==> src/rtl/trace_display_scan.sv <==
// trace_display_scan: 8-digit multiplexed hex display of an ALU result (NumberA)
// and PC (NumberB), with an optional 8-entry step history that can be scrolled.
// Build option: define TRACE_HISTORY_EN to include the history ring and
// Prev/Next scrolling. Without it, the display is always live and
// Offset/Count read 0.
module trace_display_scan #(
    parameter int REFRESH_CYCLES = 100000,
    parameter int DEPTH          = 8
) (
    input  logic        Clk,
    input  logic        Rst,
    input  logic        StepTick,
    input  logic [31:0] NumberA,
    input  logic [31:0] NumberB,
    input  logic        Prev,
    input  logic        Next,
    output logic [6:0]  out7,
    output logic [7:0]  en_out,
    output logic [3:0]  Offset,
    output logic [3:0]  Count
);

    localparam int DIV_W = (REFRESH_CYCLES > 1) ? $clog2(REFRESH_CYCLES) : 1;
    localparam logic [DIV_W-1:0] DIV_LAST = DIV_W'(REFRESH_CYCLES - 1);

    // Only the low 16 bits of each number are ever shown.
    logic        unused_hi;
    assign unused_hi = ^{NumberA[31:16], NumberB[31:16]};

    logic [DIV_W-1:0] div_q, div_d;
    logic [2:0]       idx_q, idx_d;
    logic             started_q, started_d;
    logic             wrap;
    logic [31:0]      live_q;     // {NumberB[15:0], NumberA[15:0]}
    logic [31:0]      view;       // same layout, selected source
    logic [3:0]       nib;
    logic [6:0]       out7_q, out7_d;
    logic [7:0]       en_q, en_d;

    function automatic logic [6:0] hex_seg(input logic [3:0] v);
        case (v)
            4'h0: hex_seg = 7'b1000000;
            4'h1: hex_seg = 7'b1111001;
            4'h2: hex_seg = 7'b0100100;
            4'h3: hex_seg = 7'b0110000;
            4'h4: hex_seg = 7'b0011001;
            4'h5: hex_seg = 7'b0010010;
            4'h6: hex_seg = 7'b0000010;
            4'h7: hex_seg = 7'b1111000;
            4'h8: hex_seg = 7'b0000000;
            4'h9: hex_seg = 7'b0010000;
            4'hA: hex_seg = 7'b0001000;
            4'hB: hex_seg = 7'b0000011;
            4'hC: hex_seg = 7'b1000110;
            4'hD: hex_seg = 7'b0100001;
            4'hE: hex_seg = 7'b0000110;
            default: hex_seg = 7'b0001110;
        endcase
    endfunction

`ifdef TRACE_HISTORY_EN
    logic [31:0] ring_q [DEPTH];
    logic [2:0]  wr_q;
    logic [3:0]  off_q, off_d, cnt_q, cnt_d;
    logic [4:0]  off_tmp;

    // Count saturates at DEPTH; Offset tracks captures so the viewed entry
    // stays put, then clamps to the number of valid entries.
    always_comb begin
        cnt_d   = cnt_q;
        off_tmp = 5'd0;
        if (StepTick && cnt_q != 4'(DEPTH))
            cnt_d = cnt_q + 4'd1;
        off_tmp = {1'b0, off_q}
                + 5'(StepTick && off_q != 4'd0)
                + 5'(Prev && !Next);
        if (Next && !Prev && off_tmp != 5'd0)
            off_tmp = off_tmp - 5'd1;
        off_d = (off_tmp > {1'b0, cnt_d}) ? cnt_d : off_tmp[3:0];
    end

    // History pointers and counters.
    always_ff @(posedge Clk or posedge Rst) begin
        if (Rst) begin
            wr_q  <= 3'd0;
            cnt_q <= 4'd0;
            off_q <= 4'd0;
        end else begin
            if (StepTick)
                wr_q <= wr_q + 3'd1;
            cnt_q <= cnt_d;
            off_q <= off_d;
        end
    end

    // Ring storage needs no reset; unwritten slots are never reachable.
    always_ff @(posedge Clk) begin
        if (StepTick && !Rst)
            ring_q[wr_q] <= {NumberB[15:0], NumberA[15:0]};
    end

    // At Offset=8 the index wraps onto wr_q, i.e. the oldest entry.
    assign view   = (off_q == 4'd0) ? live_q : ring_q[wr_q - off_q[2:0]];
    assign Offset = off_q;
    assign Count  = cnt_q;
`else
    localparam int unused_depth = DEPTH;
    logic unused_hist;
    assign unused_hist = ^{StepTick, Prev, Next};

    assign view   = live_q;
    assign Offset = 4'd0;
    assign Count  = 4'd0;
`endif

    // Scan divider, digit index and the registered segment/enable outputs.
    // The first wrap only starts scanning at digit 0; later wraps advance it.
    always_comb begin
        wrap      = (div_q == DIV_LAST);
        div_d     = wrap ? '0 : div_q + DIV_W'(1);
        started_d = started_q | wrap;
        idx_d     = (wrap && started_q) ? idx_q + 3'd1 : idx_q;
        nib       = view[{idx_d, 2'b00} +: 4];
        en_d      = started_d ? ~(8'b1 << idx_d) : 8'hFF;
        out7_d    = started_d ? hex_seg(nib) : 7'h7F;
    end

    // Display state registers.
    always_ff @(posedge Clk or posedge Rst) begin
        if (Rst) begin
            div_q     <= '0;
            idx_q     <= 3'd0;
            started_q <= 1'b0;
            live_q    <= 32'd0;
            en_q      <= 8'hFF;
            out7_q    <= 7'h7F;
        end else begin
            div_q     <= div_d;
            idx_q     <= idx_d;
            started_q <= started_d;
            live_q    <= {NumberB[15:0], NumberA[15:0]};
            en_q      <= en_d;
            out7_q    <= out7_d;
        end
    end

    assign out7   = out7_q;
    assign en_out = en_q;

endmodule

==> config.mk <==
export PLATFORM = ihp-sg13g2
export DESIGN_NAME = trace_display_scan
export DESIGN_NICKNAME = d
export VERILOG_FILES = /design/src/rtl/trace_display_scan.sv
export SDC_FILE = /design/constraint.sdc
export NUM_CORES = 1
export LEC_CHECK = 0
export BUFFER_PORTS_ARGS = -buffer_cell sg13g2_buf_2
export CAP_MARGIN = 20
export CORE_ASPECT_RATIO = 1.2
export CORE_UTILIZATION = 25
export CTS_CLUSTER_DIAMETER = 200
export DETAILED_ROUTE_END_ITERATION = 7
export PLACE_DENSITY = 0.53
export SLEW_MARGIN = 30
export SYNTH_ARGS = -nofsm -noshare
export SYNTH_HDL_FRONTEND = slang
export SYNTH_SLANG_ARGS = --single-unit
==> constraint.sdc <==
create_clock -name Clk -period 2.1 [get_ports Clk]
set_clock_uncertainty 0.2 [all_clocks]
set_input_delay 0.525 -clock Clk [delete_from_list [all_inputs] [get_ports Clk]]
set_output_delay 0.525 -clock Clk [all_outputs]
set_load 0.1 [all_outputs]
# Yosys cells after proc, flatten, opt, wreduce, memory -nomap -nowiden
# Memories as Yosys holds them, arrays and structs flattened.
# Index checks and enable logic that the tools add are counted.
[op_classes] bitwise_logic=2 eq_ne=1 n_shift=2 mux=4 addsub=2 reduce_logical=1
[op_table] op="32-bit by 6-bit indexed part select with 4-bit output" count=1
[op_table] op="17-bit by 1-bit adder with 17-bit output (second input constant)" count=1
[op_table] op="17-bit equality test (second input constant)" count=1
[op_table] op="17-bit two-way mux" count=1
[op_table] op="8-bit two-way mux" count=1
[op_table] op="8-bit inverter" count=1
[op_table] op="1-bit by 3-bit << shifter with 8-bit output (first input constant)" count=1
[op_table] op="7-bit two-way mux" count=1
[op_table] op="3-bit by 1-bit adder with 3-bit output (second input constant)" count=1
[op_table] op="3-bit two-way mux" count=1
[op_table] op="1-bit logical AND" count=1
[op_table] op="1-bit bitwise OR" count=1
[word_totals] wordCells=19 mem_count=1 in_bits=69 out_inout_bits=23 reg_bits=68 romBits=112
[mem_list] memory="(name not given)" words=16 word_bits=7 rd=1 rd_clocked_by_memory_dff=0 wr=0 line_no="41" text="case (v)"

# Depth between registers and ports, before layout
# Gate-level depths: netlist (run 1).
[logic_depth] word_depth=6 mapped_depth=12

# Worst setup path before layout (run 1)
# No wires, ideal clock.
[synth_path] path_type="register to register" start="reg div_q[1]" end="reg out7_q[0], in the netlist out7[0]" stages_incl_launch_ff=12 period_less_slack_ps=1914 setup_ps=138 path_buffers=2 path_slack_ps=186 t_arrival_ps=1575 cell_sequence="dfrbpq_1 > and4_2 > and2_2 > and4_1 > buf_8 > and2_2 > a221oi_1 > o21ai_1 > buf_4 > xnor2_1 > mux2_1 > a221oi_1"
[synth_between] elab_chain_cells=6 elab_cells_between_ends=7 cone_classes="eq/ne (1); shift (1); mux (2); bitwise (1); reduce/logical (1); memory (1)"
[synth_rtl] item="start: declaration" line_no="30" text="logic [DIV_W-1:0] div_q, div_d;"
[synth_rtl] item="start signal: assignment" line_no="138" text="div_q <= div_d;"
[synth_rtl] item="17-bit equality test *" line_no="119" text="wrap = (div_q == DIV_LAST);"
[synth_rtl] item="1-bit logical AND" line_no="122" text="idx_d = (wrap && started_q) ? idx_q + 3'd1 : idx_q;"
[synth_rtl] item="3-bit two-way mux" line_no="122"
[synth_rtl] item="32-bit by 6-bit indexed part select with 4-bit output" line_no="123" text="nib = view[{idx_d, 2'b00} +: 4];"
[synth_rtl] item="memory read 16 x 7 bit"
[synth_rtl] item="7-bit two-way mux *" line_no="125" text="out7_d = started_d ? hex_seg(nib) : 7'h7F;"
[synth_rtl] item="end signal: assignment" line_no="143" text="out7_q <= out7_d;"
[synth_rtl] item="end: declaration" line_no="37" text="logic [6:0] out7_q, out7_d;"
# Mark *: on every way between the ends. The rest lies on a longest branch, timed or not.

# Worst setup path in the final report (run 1)
[layout_path] start="reg div_q[16]" end="reg out7_q[1], in the netlist out7[1]"
# The elaborated chain is that of the path after synthesis.

==> reports/results.tsv, run 1 <==
metric	value	unit
Metal4 WL	199	um
most frequent cells in the layout	62 x dfrbpq_1, 60 x buf_2, 60 x buf_1	
FILL cells	1554	
antenna violations before repair	0	
post-synthesis simple-gate area fraction	18.2	%
post-synthesis mux area share	7.80	%
CP Capture Type	register	
nets	521	
setup TNS	0	ns
post-layout util	33.2	%
Syn Std Cell Area	6050	sq um
clock root cell	buf_8	
max-cap violations	0	
routability cong.	0.485	
Final Critical Period	2.10	ns
GRT overflow	0	
Main synth FF type	dfrbpq_1	
clk sink count	68	
routed via count	2603	
post-route cell area	7820	sq um
WHS Endpoint	div_q[3]$_DFF_PP0_	
Total Die Area	36300	sq um
Final period util	99.8	%
Layout area overhead	29.4	%
placeable core region	23600	sq um
Worst Setup Path Type	register to register	
Crit path top cell by count	buf_1	
share of cells above drive strength 1	22.9	%
CP Launch Type	register	
global-route wire length before repair	16400	um
RSZ-0062 raised after global routing	yes	
syn avg cell area	18.4	sq um
FF-to-FF path depth	13	
slowest cell delay on critical path	0.19	ns
min-delay src	div_q[3]$_DFF_PP0_	
later-pin clock latency in the skew report	0.30	ns
Pwr Total	3.51	mW
TritonCTS clock tree	built	
H-tree depth	4	
chip width	177	um
XOR/XNOR share of the synthesized area	5.04	%
register bit total from synthesis	68	
Hold Path Class	register to register	
First-pass DRT Iterations	4	
dpl cell area	6760	sq um
CP Cell Sequence	nor2b_2, nand4_1, buf_1, nor4_2, buf_4, buf_1, nor2_1, a221oi_1, o21ai_1, buf_2, buf_1, a21o_1, a221oi_1	
CTS Buf Count	17	
reg-to-reg startpoint	div_q[16]$_DFF_PP0_	
DRT iter0 DRCs	111	
top cells by area, synth	dfrbpq_1 55%, mux2_1 7.8%, o21ai_1 2.9%, nor2_1 2.8%, xnor2_1 2.6%	
Slew Limit Fails	0	
vias per cell	5.63	
FF-to-FF End	out7[1]$_DFF_PP1_	
Cell variety after synth	34	
number of global-route vias before repair	2744	
violated checks	max-fanout violations	
status	complete, but fails checks	
WL final	10700	um
main combinational cell family by area after synthesis	simple AND/OR/NAND/NOR gates	
TAP cells	0	
Compound-Gate Fraction of Synth Area	7.53	%
I/O Buffers	48	
hold_buf cts	0	
CP max-delay cell	dfrbpq_2	
Initial Util	25.7	%
worst path required time	2.03	ns
Metal3 WL	4840	um
Antenna Cells	0	
Clock Path Buffers	2	
Cells after Synth	328	
DP Wirelength	8000	um
Placed Cells incl. Taps	412	
max-fanout violation count	1	
post-synth top area share	55.1	%
Final ANT Viol Nets	0	
Pwr Density	448	nW/um^2
row count	44	
maximum clock frequency	0.477	GHz
largest net degree at the start of global routing	17	
final non-filler cell total	462	
routed len/inst	23.1	um
die height	205	um
reg2reg setup slack	0.005	ns
Arr. time, crit path	2.03	ns
Final Hold Fails	0	
final number of setup-violating endpoints	0	
DRC violations left	0	
Slew HR	89.3	%
most common cell after layout, fill and taps aside	dfrbpq_1	
WHS Path Cells	1	
Max rail drop VDD	0.00477	V
CP max FO	8	
Metal2 Wirelength	5620	um
register area share after synthesis	55.1	%
leading area contributor after synthesis	dfrbpq_1	
leak pwr	1030	nW
I/O pins	92	
synth warn	1	
clk slew on worst S/H paths	0.03	ns
Global Route Usage Sum	4.01	%
actual slew at the worst max-slew pin	0.269	ns
==> cell usage after synthesis (2+ instances only) <==
cell type and n:
a21o_1 5, a21oi_1 7, a221oi_1 10, and2_1 4, and2_2 2, and4_1 6, buf_1 21, buf_2 4
buf_8 2, dfrbpq_1 68, inv_1 20, inv_2 2, mux2_1 26, nand2_1 18, nand2b_1 14, nand3_1 10
nand4_1 3, nor2_1 23, nor2b_1 13, nor3_1 14, nor4_1 5, o21ai_1 19, or2_1 2, xnor2_1 11
xor2_1 10
==> metrics by stage <==
| step | worst slack [ns] | hold slack (ns) |
|---|---|---|
| after floorplan | 0.186 | 0.0590 |
| after global placement | 0.00747 | 0.0685 |
| after detailed placement | -0.0247 | 0.0834 |
| after CTS | 0.0134 | 0.0909 |
| after global routing | -0.157 | 0.0696 |
| final | 0.00476 | 0.0855 |
==> critical path, delay by kind of cell, from the launching register on <==
family | cells | cell delay (ns)
simple gates | 4 | 0.46
flops | 1 | 0.19
buf+inv | 5 | 0.55
compound gates | 4 | 0.53
==> report_power, final <==
part	switching (mW)	internal (mW)
combinational	0.0749	0.0527
clock	0.461	1.16
sequential	0.00823	1.76
total	0.544	2.96
==> logic make-up (layout without fill, tap and decap cells) <==
family	count (synthesis)	in the layout
AND/OR/NAND/NOR	120	120
flip-flops	68	68
buffers and inverters	50	177
AO/OA/AOI/OAI	42	42
multiplexers	26	26
XOR/XNOR	21	21
other	1	8
==> worst max-delay path by stage <==
stage,from,end,depth (start not counted)
floorplan,div_q[1]$_DFF_PP0_,out7[0]$_DFF_PP1_,11
global placement,div_q[15]$_DFF_PP0_,out7[6]$_DFF_PP1_,11
detailed placement,div_q[2]$_DFF_PP0_,out7[1]$_DFF_PP1_,10
CTS,div_q[15]$_DFF_PP0_,out7[6]$_DFF_PP1_,11
global route,div_q[9]$_DFF_PP0_,out7[1]$_DFF_PP1_,13
finish,div_q[16]$_DFF_PP0_,out7[1]$_DFF_PP1_,13
==> routing by layer <==
layer   up-vias  global-route usage [%]  share of wire [%]
Metal3       43                    6.59                 45
Metal5        -                       0                  0
Metal4        0                       0                1.9
Metal2     1146                    9.76                 53
Metal1     1414                       -                  -
==> area by class of cell <==
class / count / area [sq um] / share of cell area (%)
flip-flops and latches: 68 / 3340 / 42.7
multi-input cells: 209 / 2390 / 30.5
repair buffers: 126 / 1090 / 14.0
clock buffers: 17 / 749 / 9.58
inverters: 22 / 125 / 1.60
clock inverters: 12 / 65.3 / 0.835
tie cells: 8 / 58.1 / 0.742
==> registers in the layout (all words and copies together) (netlist names) <==
name and count:
out7 7, div_q 17, started_q 1, live_q 32
en_out 8, idx_q 3
==> timing repair <==
action	4_1_cts	5_1_grt
pin swaps	1	13
hold endpoints to repair	0	0
gates resized for setup	1	22
endpoints found under the setup margin	3	7
setup buffers	0	21
Power figures use the tool's default switching activity.
==> run 2: changes to the inputs <==
--- a/config.mk
+++ b/config.mk
@@ -11,7 +11,7 @@
 export CORE_UTILIZATION = 25
 export CTS_CLUSTER_DIAMETER = 200
 export DETAILED_ROUTE_END_ITERATION = 7
-export PLACE_DENSITY = 0.53
+export PLACE_DENSITY = 0.51
 export SLEW_MARGIN = 30
 export SYNTH_ARGS = -nofsm -noshare
 export SYNTH_HDL_FRONTEND = slang
==> constraint.sdc (replaced) <==
create_clock -name Clk -period 2.62 [get_ports Clk]
set_clock_uncertainty 0.2 [all_clocks]
set_input_delay 0.655 -clock Clk [delete_from_list [all_inputs] [get_ports Clk]]
set_output_delay 0.655 -clock Clk [all_outputs]
set_load 0.1 [all_outputs]
==> reports/results.tsv, run 2 (synthesis gave the netlist of run 1 again) <==
metric	value	unit	change
status	complete, but fails checks		
violated checks	max-fanout violations		
I/O pins	92		unchanged
Placed Cells incl. Taps	386		-6.3%
Max rail drop VDD	0.00491	V	+2.9%
Global Route Usage Sum	3.90	%	-0.11 points
min-delay src	div_q[3]$_DFF_PP0_		
most frequent cells in the layout	68 x dfrbpq_1, 53 x buf_2, 32 x inv_1		
DRC violations left	0		unchanged
later-pin clock latency in the skew report	0.30	ns	about the same
Clock power frac	46.3	%	+0.2 points
Arr. time, crit path	2.26	ns	+0.23 ns
First-pass DRT Iterations	6		+2
CP Launch Type	register		
Layout area overhead	21.2	%	
antenna violations before repair	0		unchanged
clock root cell	buf_8		
Pwr Density	382	nW/um^2	-15%
Slew Limit Fails	0		unchanged
RSZ-0062 raised after global routing	no		
routed len/inst	24.3	um	+5.5%
TritonCTS clock tree	built		
largest reg by FF count	live_q		
final non-filler cell total	415		-10%
largest net degree at the start of global routing	17		unchanged
FF-to-FF path depth	10		-3
Psw	0.431	mW	-21%
DRT iter0 DRCs	199		+79%
CP Capture Type	register		
crit path from	div_q[1]$_DFF_PP0_		
share of cells above drive strength 1	18.3	%	-4.6 points
post_cts resized	0		-1
Post CTS Setup Buffer Count	0		unchanged
die height	205	um	unchanged
Final Hold Fails	0		unchanged
Final period util	87.8	%	-12 points
placeable core region	23600	sq um	unchanged
FF-to-FF End	out7[0]$_DFF_PP1_		
Antenna Cells	0		unchanged
routability cong.	0.493		+1.8%
Total Die Area	36300	sq um	unchanged
I/O Buffers	48		unchanged
final number of setup-violating endpoints	0		unchanged
leak pwr	1050	nW	+2.4%
row count	44		unchanged
sequential power share	50.5	%	+0.2 points
actual slew at the worst max-slew pin	0.394	ns	+0.124 ns
reg-to-reg startpoint	div_q[1]$_DFF_PP0_		
Final ANT Viol Nets	0		unchanged
Cell Int Power	2.37	mW	-20%
post-layout util	31.1	%	-2.1 points
Slew HR	84.3	%	-5.0 points
Gate power share	3.3	%	-0.3 points
CTS Buf Count	17		unchanged
hold_buf cts	0		unchanged
routed via count	2417		-7.1%
Sw Ratio	15.4	%	-0.094 points
number of global-route vias before repair	2527		-7.9%
chip width	177	um	unchanged
max reg flops	32		unchanged
WHS Path Cells	1		unchanged
DP Wirelength	7800	um	-2.5%
worst path required time	2.58	ns	+0.55 ns
Clock Path Buffers	2		unchanged
H-tree depth	4		unchanged
Hold Path Class	register to register		
global-route wire length before repair	15900	um	-3.3%
GRT overflow	0		unchanged
CP max FO	8		unchanged
TAP cells	0		unchanged
most common cell after layout, fill and taps aside	dfrbpq_1		
vias per cell	5.82		+3.4%
WL final	10100	um	-5.2%
max-fanout violation count	1		unchanged
Initial Util	25.7	%	unchanged
nets	474		-9.0%
clk slew on worst S/H paths	0.03	ns	about the same
Final Critical Period	2.30	ns	+0.205 ns
Pwr Total	2.80	mW	-20%
maximum clock frequency	0.435	GHz	-8.9%
Worst Setup Path Type	register to register		
clk sink count	68		unchanged
Worst Setup EP	out7[0]$_DFF_PP1_		
reg2reg setup slack	0.32	ns	+0.31 ns
setup TNS	0	ns	unchanged
max-cap violations	0		unchanged
-- run 2: cell count changes in the layout (fill, tap and decap cells not counted), sizes merged --
cell,previous run,this run
buf,143,96
-- run 2: area by class of cell --
class,instances,area (sq um)
clock inverter,12,65.3
sequential,68,3330
timing repair buffer,79,670
clock buffer,17,749
fill,1567,16200
multi-input combinational,209,2330
inverter,22,123
tie,8,58.1
-- run 2: how the worst min path moves through the flow --
stage                               endpoint  slack [ns]
after global placement    div_q[3]$_DFF_PP0_        0.07
after detailed placement  div_q[3]$_DFF_PP0_        0.08
after floorplan           div_q[3]$_DFF_PP0_        0.06
after global routing      div_q[3]$_DFF_PP0_        0.10
final                     div_q[3]$_DFF_PP0_        0.08
after CTS                 div_q[3]$_DFF_PP0_        0.09
-- run 2: power groups by stage --
| stage | Combinational, mW | Clock [mW] | Sequential (mW) |
|---|---|---|---|
| 2_1_floorplan | 0.0669 | 0 | 1.42 |
| 3_3_place_gp | 0.0907 | 0 | 1.42 |
| 3_5_place_dp | 0.0915 | 0 | 1.42 |
| 4_1_cts | 0.0919 | 1.33 | 1.41 |
| 5_1_grt | 0.0992 | 1.37 | 1.41 |
| 6_report | 0.0915 | 1.30 | 1.41 |
-- run 2: metrics by stage --
| step | area (sq um) | hold WS, ns | worst slack (ns) |
|---|---|---|---|
| global placement | 6520 | 0.0687 | 0.278 |
| finish | 7330 | 0.0848 | 0.319 |
| detailed placement | 6520 | 0.0799 | 0.271 |
| floorplan | 6100 | 0.0590 | 0.369 |
| global route | 7330 | 0.103 | 0.151 |
| CTS | 7330 | 0.0876 | 0.283 |
-- run 2: layer usage --
metal	track usage, %	routed length (um)	part of all wire, %	vias to the layer above
Metal5	0	0	0	-
Metal4	0	153	1.5	0
Metal3	6.48	4930	49	28
Metal2	9.39	5020	50	1073
Metal1	-	-	-	1316
-- run 2: critical path, stage by stage, from the launching register on --
cell and delay, ns:
dfrbpq_1 0.21, and4_2 0.23, and2_2 0.15, and4_1 0.29
buf_1 0.19, nor3_1 0.07, nand2b_1 0.09, o21ai_1 0.28
nor2b_1 0.18, mux2_1 0.15, a221oi_1 0.12
==> run 3: changes to the inputs <==
--- a/config.mk
+++ b/config.mk
@@ -9,9 +9,11 @@
 export CAP_MARGIN = 20
 export CORE_ASPECT_RATIO = 1.2
 export CORE_UTILIZATION = 25
+export CTS_BUF_LIST = sg13g2_buf_2
 export CTS_CLUSTER_DIAMETER = 200
 export DETAILED_ROUTE_END_ITERATION = 7
-export PLACE_DENSITY = 0.51
+export PLACE_DENSITY = 0.42
+export REMOVE_ABC_BUFFERS = 1
 export SLEW_MARGIN = 30
 export SYNTH_ARGS = -nofsm -noshare
 export SYNTH_HDL_FRONTEND = slang
==> reports/results.tsv, run 3 (synthesis gave the netlist of run 1 again) <==
metric	value	unit	change
Final period util	88.0	%	+0.21 points
post_cts resized	0		unchanged
largest reg by FF count	live_q		
die height	205	um	unchanged
Initial Util	25.7	%	unchanged
Layout area overhead	12.2	%	
hold_buf cts	0		unchanged
Pwr Density	276	nW/um^2	-28%
Arr. time, crit path	2.30	ns	+0.04 ns
Gate power share	4.9	%	+1.6 points
routability cong.	0.495		+0.36%
CP Launch Type	register		
slowest cell delay on critical path	0.23	ns	-0.06 ns
GRT overflow	0		unchanged
number of global-route vias before repair	2626		+3.9%
Slew HR	87.5	%	+3.2 points
setup TNS	0	ns	unchanged
Hold Path Class	register to register		
leak pwr	1070	nW	+1.9%
routed via count	2445		+1.2%
max-cap violations	0		unchanged
actual slew at the worst max-slew pin	0.314	ns	-0.0800 ns
row count	44		unchanged
most frequent cells in the layout	68 x buf_2, 68 x dfrbpq_1, 35 x buf_1		
maximum clock frequency	0.434	GHz	-0.24%
Total Die Area	36300	sq um	unchanged
placeable core region	23600	sq um	unchanged
TritonCTS clock tree	built		
Metal2 Wirelength	5360	um	+6.9%
nets	481		+1.5%
CP max-delay cell	dfrbpq_1		
Cell Int Power	1.57	mW	-34%
CP Capture Type	register		
CP max FO	8		unchanged
Hold WS	0.0885	ns	+0.00365 ns
clk slew on worst S/H paths	0.06	ns	+0.03 ns
CP Cell Sequence	and4_2, and2_2, and4_1, buf_2, buf_1, a21oi_1, a221oi_1, o21ai_1, buf_1, nor2b_1, a21o_1, a221oi_1		
Antenna Cells	0		unchanged
H-tree depth	4		unchanged
TAP cells	0		unchanged
Metal3 WL	4900	um	-0.61%
chip width	177	um	unchanged
DRT iter0 DRCs	107		-46%
global-route wire length before repair	16500	um	+4.0%
largest net degree at the start of global routing	17		unchanged
status	complete, but fails checks		
Final Critical Period	2.31	ns	+0.00563 ns
setup ws final	0.314	ns	-0.00563 ns
routed len/inst	24.8	um	+1.8%
worst path required time	2.61	ns	+0.03 ns
First-pass DRT Iterations	4		-2
sequential power share	74.8	%	+24 points
share of cells above drive strength 1	17.5	%	-0.78 points
I/O pins	92		unchanged
later-pin clock latency in the skew report	0.33	ns	+0.03 ns
clock root cell	buf_2		
I/O Buffers	48		unchanged
Post CTS Setup Buffer Count	0		unchanged
Psw	0.302	mW	-30%
Clock Path Buffers	2		unchanged
sequential cell area	3330	sq um	unchanged
final number of setup-violating endpoints	0		unchanged
violated checks	max-fanout violations		
pre-CTS setup slack	0.325	ns	+0.0536 ns
Final Hold Fails	0		unchanged
CTS Buf Count	17		unchanged
FILL cells	1607		+2.6%
Metal4 WL	179	um	+17%
Final ANT Viol Nets	0		unchanged
Clock power frac	20.2	%	-26 points
Sw Ratio	16.1	%	+0.73 points
RSZ-0062 raised after global routing	no		
max-fanout violation count	1		unchanged
DP Wirelength	8070	um	+3.5%
clk sink count	68		unchanged
WL final	10500	um	+3.5%
Slew Limit Fails	0		unchanged
antenna violations before repair	0		unchanged
Global Route Usage Sum	4.09	%	+0.19 points
Max rail drop VDD	0.00157	V	-68%
Multi-input gate area	2330	sq um	unchanged
max reg flops	32		unchanged
Worst Setup Path Type	register to register		
dpl cell area	6560	sq um	+0.72%
vias per cell	5.79		-0.52%
post-route cell area	6780	sq um	-7.5%
DRC violations left	0		unchanged
-- run 3: changes by cell type in the layout (fill, tap and decap cells not counted), sizes merged --
| cell | change |
|---|---|
| buf | +7 |
-- run 3: worst max-delay path, delay by kind of cell (launching register included) --
kind | cells | cell delay [ns]
AO/OA/AOI/OAI | 5 | 0.51
flip-flops | 1 | 0.23
AND/OR/NAND/NOR | 4 | 0.75
buffers and inverters | 3 | 0.46
-- run 3: power groups by stage --
stage	Combinational [mW]	Sequential [mW]	Clock, mW
after detailed placement	0.0936	1.42	0
after floorplan	0.0625	1.42	0
final	0.0927	1.40	0.379
after global placement	0.0919	1.42	0
after CTS	0.0938	1.40	0.400
after global routing	0.101	1.40	0.445
-- run 3: per-layer routing --
| layer | track usage, % | vias up | part of all wire [%] |
|---|---|---|---|
| Metal2 | 9.78 | 1076 | 51 |
| Metal1 | - | 1322 | - |
| Metal5 | 0 | - | 0.11 |
| Metal4 | 0.0863 | 6 | 1.7 |
| Metal3 | 6.78 | 41 | 47 |
-- run 3: worst paths after layout --
path                                       end  slack, ns               start  depth (start not counted)
hold / removal              div_q[3]$_DFF_PP0_       0.09  div_q[3]$_DFF_PP0_                          1
min in group asynchronous  live_q[5]$_DFF_PP0_       0.38                 Rst                          2
hold reg to reg             div_q[3]$_DFF_PP0_       0.09  div_q[3]$_DFF_PP0_                          1
max in group asynchronous  live_q[3]$_DFF_PP0_       1.29                 Rst                          4
setup / recovery             out7[1]$_DFF_PP1_       0.31  div_q[1]$_DFF_PP0_                         12
setup reg to reg             out7[1]$_DFF_PP1_       0.31  div_q[1]$_DFF_PP0_                         12
-- run 3: cell type report --
type | count | share of cell area, %
clock inverter | 12 | 0.963
clock buffer | 17 | 2.27
multi-input combinational | 209 | 34.4
tie | 8 | 0.856
sequential | 68 | 49.1
timing repair buffer | 86 | 10.6
inverter | 22 | 1.82
-- run 3: per-stage QoR --
stage,std cells,total power [mW],util [%]
2_1_floorplan,307,1.49,-
3_3_place_gp,393,1.52,27.9
3_5_place_dp,393,1.52,27.9
4_1_cts,422,1.89,28.8
5_1_grt,422,1.95,28.8
6_report,422,1.87,28.8
